$ cat config.mk
export PLATFORM = ihp-sg13g2
export DESIGN_NAME = regs_dump
export DESIGN_NICKNAME = d
export VERILOG_FILES = /design/src/rtl/regs_dump.sv
export SDC_FILE = /design/constraint.sdc
export NUM_CORES = 1
export LEC_CHECK = 0
export ABC_AREA = 1
export BUFFER_PORTS_ARGS = -buffer_cell sg13g2_buf_1
export CAP_MARGIN = 15
export CORE_AREA = 18 18 81 84
export DETAILED_ROUTE_END_ITERATION = 10
export DIE_AREA = 0 0 99 102
export PLACE_DENSITY = 0.71
export SETUP_SLACK_MARGIN = 0.4
export SLEW_MARGIN = 30
export SYNTH_ARGS = -nofsm -noshare
export SYNTH_HDL_FRONTEND = slang
export SYNTH_SLANG_ARGS = --single-unit
$ cat constraint.sdc
create_clock -name clk -period 1.3 [get_ports clk]
set_input_delay 0.065 -clock clk [delete_from_list [all_inputs] [get_ports clk]]
set_output_delay 0.065 -clock clk [all_outputs]
set_load 0.05 [all_outputs]
$ cat src/rtl/regs_dump.sv
`default_nettype none
// ============================================================================
//  Module      : regs_dump
//  Description : Debug read-out engine for the picoMIPS register file. On a
//                start request it borrows register-file read port 1, walks
//                addresses 0..LAST and emits each register as one beat on a
//                valid/ready stream. hold (== busy) freezes core register
//                writes so the snapshot is coherent.
//  Revision    : 1.0 - initial release
// ============================================================================
module regs_dump #(
    parameter int n    = 8,
    parameter int LAST = 13
) (
    input  logic         clk,
    input  logic         reset,
    input  logic         start,
    output logic [3:0]   Raddr,
    input  logic [n-1:0] Rdata,
    output logic [n-1:0] out_data,
    output logic [3:0]   out_addr,
    output logic         out_valid,
    input  logic         out_ready,
    output logic         busy,
    output logic         hold,
    output logic         done
);

    localparam logic [3:0] C_LAST = 4'(LAST);

    typedef enum logic [1:0] {
        S_IDLE = 2'd0,
        S_READ = 2'd1,
        S_SEND = 2'd2,
        S_DONE = 2'd3
    } state_t;

    state_t       r_state;
    logic [3:0]   r_addr;
    logic [n-1:0] r_data;
    logic [3:0]   r_out_addr;
    logic         r_valid;
    logic         r_busy;
    logic         r_done;

    // Dump sequencer: busy/done are registered alongside the state so that
    // they never glitch on multi-bit state transitions (e.g. SEND -> READ).
    always_ff @(posedge clk or posedge reset) begin
        if (reset) begin
            r_state    <= S_IDLE;
            r_addr     <= 4'd0;
            r_data     <= '0;
            r_out_addr <= 4'd0;
            r_valid    <= 1'b0;
            r_busy     <= 1'b0;
            r_done     <= 1'b0;
        end else begin
            r_done <= 1'b0;
            case (r_state)
                S_IDLE: begin
                    r_addr <= 4'd0;
                    if (start) begin
                        r_state <= S_READ;
                        r_busy  <= 1'b1;
                    end
                end
                S_READ: begin
                    // Core is held, so Rdata for r_addr is stable this cycle.
                    r_data     <= Rdata;
                    r_out_addr <= r_addr;
                    r_valid    <= 1'b1;
                    r_state    <= S_SEND;
                end
                S_SEND: begin
                    if (r_valid && out_ready) begin
                        r_valid <= 1'b0;
                        if (r_addr == C_LAST) begin
                            // Counter stops at LAST, so it never wraps.
                            r_state <= S_DONE;
                            r_busy  <= 1'b0;
                            r_done  <= 1'b1;
                        end else begin
                            r_addr  <= r_addr + 4'd1;
                            r_state <= S_READ;
                        end
                    end
                end
                S_DONE: begin
                    r_addr  <= 4'd0;
                    r_state <= S_IDLE;
                end
                default: begin
                    r_state <= S_IDLE;
                    r_busy  <= 1'b0;
                    r_valid <= 1'b0;
                end
            endcase
        end
    end

    assign Raddr     = r_addr;
    assign out_data  = r_data;
    assign out_addr  = r_out_addr;
    assign out_valid = r_valid;
    assign busy      = r_busy;
    assign hold      = r_busy;
    assign done      = r_done;

endmodule
`default_nettype wire
### Word level (Yosys, flattened, before mapping)

Cells that the tools add are included.

* order comparisons: 0
* divide/modulo/power cells: 0
* mux-type cells: 16
* shift-type cells: 0
* reduce and logical (&&, ||, !) cells: 10
* add/subtract/negate cells: 1
* multipliers: 0
* equal/unequal tests: 8
* bitwise operators: 0

Operators with widths (count)
* two-way mux 4 bit: 2
* inequality test 2 bit, second input constant: 4
* one-hot mux 2 bit (4 select lines): 1
* one-hot mux 4 bit (2 select lines): 1
* two-way mux 1 bit: 7
* two-way mux 2 bit: 3
* nonzero test 2 bit: 3
* adder 4 x 1 -> 4 bit, second input constant: 1
* equality test 2 bit, second input constant: 2
* equality test 4 bit, second input constant: 1
* one-hot mux 1 bit (2 select lines): 2
* AND reduction 2 bit: 2
* AND reduction 4 bit: 1
* AND reduction 3 bit: 1
* equality test 2 x 1 -> 1 bit, second input constant: 1
* zero test 2 bit: 1
* OR reduction 2 bit: 1
* logical AND 1 bit: 1

* memories: 0
* output and inout port bits: 20
* RAM bits: 0
* input bits: 12
* register bits: 21
* word-level logic and storage cells: 42
* bits in latches: 0
* ROM bits: 0

### Depth between registers and ports, before layout

* depth in word-level cells: 4
* mapped depth: 8
* mapped depth without buffers: 8

### Worst setup path before layout

No wires, ideal clock.

* kind: register -> register
* start point: register r_valid (netlist: out_valid)
* end point: register r_addr[3] (netlist: Raddr[3])
* setup time: 118 ps
* cell stages (with the launch flop): 7
* slack: 415 ps
* buffers on the path: 0
* data required time: 1182 ps
* data arrival time: 767 ps
* period minus slack after synthesis: 885 ps
* path through: dfrbpq_1 nand2_1 a21oi_2 nand2_2 inv_2 nand2_2 nand2_2

* word-level cells in the longest chain between the ends: 3

Ends and longest elaborated chain
* start, declared: RTL line 42 `logic r_valid;`
* start signal, assigned: RTL line 54 `r_valid <= 1'b0;`
* start signal, assigned: RTL line 71 `r_valid <= 1'b1;`
* start signal, assigned: RTL line 76 `r_valid <= 1'b0;`
* logical AND 1 bit: RTL line 75 `if (r_valid && out_ready) begin`
* inequality test 2 bit (no source line)
* AND reduction 3 bit (no source line)
* end signal, assigned: RTL line 83 `r_addr <= r_addr + 4'd1;`
* end, declared: RTL line 39 `logic [3:0] r_addr;`

Every way passes these cells.
A chain may end at the register's enable or synchronous reset.

### Final worst setup path

* start point: register r_state[1]
* end point: register r_addr[1] (netlist: Raddr[1])

* word-level cells in the longest chain between the ends: 4
* elaborated cells between the ends (all ways): 9
* classes of those cells: eq/ne: 4; mux: 1; reduce/logical: 4

Ends and longest elaborated chain
* start, declared: RTL line 38 `state_t r_state;`
* start signal, assigned: RTL line 50 `r_state <= S_IDLE;`
* start signal, assigned: RTL line 63 `r_state <= S_READ;`
* start signal, assigned: RTL line 72 `r_state <= S_SEND;`
* equality test 2 bit / zero test 2 bit (equally long branches): RTL line 59 `case (r_state)`
* OR reduction 2 bit (no source line)
* nonzero test 2 bit (no source line)
* AND reduction 3 bit (no source line)

Several ways; a longest one is shown, not always the timed one.

==> flow_summary.json <==
{
  "status": "finished clean",
  "powerDensity_nw_per_um2": 1230,
  "seqCellArea_sq_um": 1040,
  "peakVddDrop_mv": 6.95,
  "grt_max_degree": 9,
  "r2r_start": "r_state[1]",
  "area_delta_synth_final_pct": 21.5,
  "critPathMaxFanout": 8,
  "drv_cap": 0,
  "syn_area_sq_um": 1670,
  "fin_tns_setup_ps": 0,
  "avgViaCountPerCell": 5.44,
  "postRouteAntennaNets": 0,
  "multi_input_area_sq_um": 530,
  "first_pass_iters": 4,
  "worstHoldStart": "Rdata[7]",
  "initial_core_util_pct": 41.6,
  "avgSynthCellArea_sq_um": 19.2,
  "relSlewSlack_pct": 91.0,
  "insertion_delay_ps": 200,
  "max_stage_delay_ps": 220,
  "wl_per_cell_um": 22.6,
  "worstRegToRegCells": 7,
  "setup_violations": 0,
  "antenna_found_initial": 0,
  "port_buffers": 31,
  "grt_usage_pct": 4.55,
  "drc": 0,
  "cp-start-kind": "register",
  "r2r_end": "Raddr[1]",
  "root_buffer": "buf_2",
  "mostFrequentLayoutCells": "39 x buf_1, 17 x dfrbpq_1, 16 x nand2_1",
  "dieArea_sq_um": 10100,
  "cts_tree": "done",
  "wl_um": 3050,
  "cts_buffer_depth": 2,
  "nWellTaps": 0,
  "drive_above_1_share_pct": 18.5,
  "fillCellCount": 251,
  "die_height_um": 102,
  "routabilityCongestion": 0.486,
  "num_rows": 17,
  "criticalPathCategory": "reg2reg",
  "rrSetupSlack_ps": 470,
  "finalWorstPathRequiredPeriod_ps": 826,
  "dp_cells": 121,
  "core_area_sq_um": 4010,
  "min_path_type": "in2reg",
  "clock-sinks": 21,
  "hold_path_end": "out_data[7]",
  "syn_inst": 87,
  "nNetsFinal": 146,
  "crit_path_frequent_cell": "nand2_2",
  "grt_pass1_wl_um": 4900,
  "fin_crit_sh_pct": 63.5,
  "hold_path_depth": 2,
  "place_hpwl_um": 2360,
  "ys_types": 17,
  "max_freq_ghz": 1.21,
  "diodes": 0,
  "ios": 32,
  "grt_pass1_vias": 784,
  "final_common_cell": "buf_1",
  "fp.dieW_um": 99,
  "grt_setup_unrepaired": "yes",
  "p_total_mw": 2.49,
  "grt-ovfl-total": 0,
  "synth_seq_cells": 21,
  "cts_made_buffers": 5,
  "vias": 734,
  "end_kind": "register",
  "syn_nets": 99,
  "cp.required_ps": 1370,
  "tightest_slew_ps": 226,
  "drt_iter0_markers": 104,
  "crit_slowest_cell": "dfrbpq_2",
  "synth_seq_area_share_pct": 61.7,
  "cts_max_level": 2,
  "ys_warn_count": 1,
  "drv_fanout": 0,
  "clock_skew_ps": 3.17,
  "utilization_pct": 50.5,
  "stdcell_count": 135,
  "hold_viol": 0,
  "postCtsHoldBufs": 0,
  "slew_violations": 0,
  "clk_pin_slew_ps": 60,
  "critical_path_arrival_ps": 890,
  "leakage_nw": 130,
  "crit_chain": "inv_4 -> nor2_2 -> nand2_2 -> nand2_2 -> buf_4 -> nand2_1 -> o21ai_1"
}
-- layer usage --
metal | wire length [um] | track usage (%)
Metal2 | 1520 | 11.2
Metal3 | 1430 | 7.32
Metal4 | 93 | 0
Metal5 | 0 | 0
-- critical path, delay by kind of cell, from the launching register on --
kind            cells  cell delay [ps]
simple gates        4              280
flops               1              220
buf+inv             2              140
compound gates      1               50
-- cells in the mapped netlist --
library cell  number  area (sq um)
a21oi_1            5          45.4
a21oi_2            1          14.5
buf_1              1          7.26
buf_4              1          14.5
buf_8              1          23.6
dfrbpq_1          21          1030
inv_1              7          38.1
inv_2              1          7.26
inv_4              2          21.8
mux2_1             8           145
nand2_1           16           116
nand2_2            4          43.5
nand3_1            4          36.3
nor2_1             8          58.1
nor2_2             2          21.8
nor2b_1            1          9.07
o21ai_1            4          36.3
-- metrics by stage --
step	area, sq um	setup slack, ps	hold slack [ps]
2_1_floorplan	1670	415	182
3_3_place_gp	1890	392	257
3_5_place_dp	1890	363	257
4_1_cts	1970	409	46.1
5_1_grt	2030	368	37.3
6_report	2030	474	50.1
-- state kept, by name (all words and copies together) (netlist names) --
signal,count
busy,1
out_valid,1
r_state,2
done,1
Raddr,4
out_addr,4
out_data,8
-- cells by family after synthesis --
group                  after synthesis  synth area share [%]
AND/OR/NAND/NOR                     35                  17.1
flip-flops                          21                  61.7
multiplexers                         8                  8.71
buffers and inverters               13                  6.75
AO/OA/AOI/OAI                       10                  5.77
-- worst max path at each step --
stage	from	endpoint	slack (ps)	cells after the start
global placement	r_state[0]	out_data[5]	390	4
CTS	r_state[0]	out_data[3]	410	4
detailed placement	r_state[0]	out_data[0]	360	4
global route	Raddr[3]	Raddr[1]	370	7
finish	r_state[1]	Raddr[1]	470	7
floorplan	out_valid	Raddr[3]	410	6
-- area by class of cell --
type / count / area share, %
inverters: 10 / 3.40
clock inverters: 3 / 0.806
clock buffers: 5 / 2.24
multi-input cells: 53 / 26.1
repair buffers: 43 / 16.3
flip-flops and latches: 21 / 51.1
-- report_power, final --
part | internal [mW] | switching [mW] | total (mW)
registers | 1.22 | 0.0936 | 1.31
clock network | 0.0837 | 0.137 | 0.220
logic | 0.312 | 0.642 | 0.954
-- what timing repair did --
item,4_1_cts,5_1_grt
gates resized for setup,3,9
setup buffers,2,4
setup endpoints to repair,10,15
pin swaps,1,0
gates cloned,0,0
(Power assumes the default switching activity.)
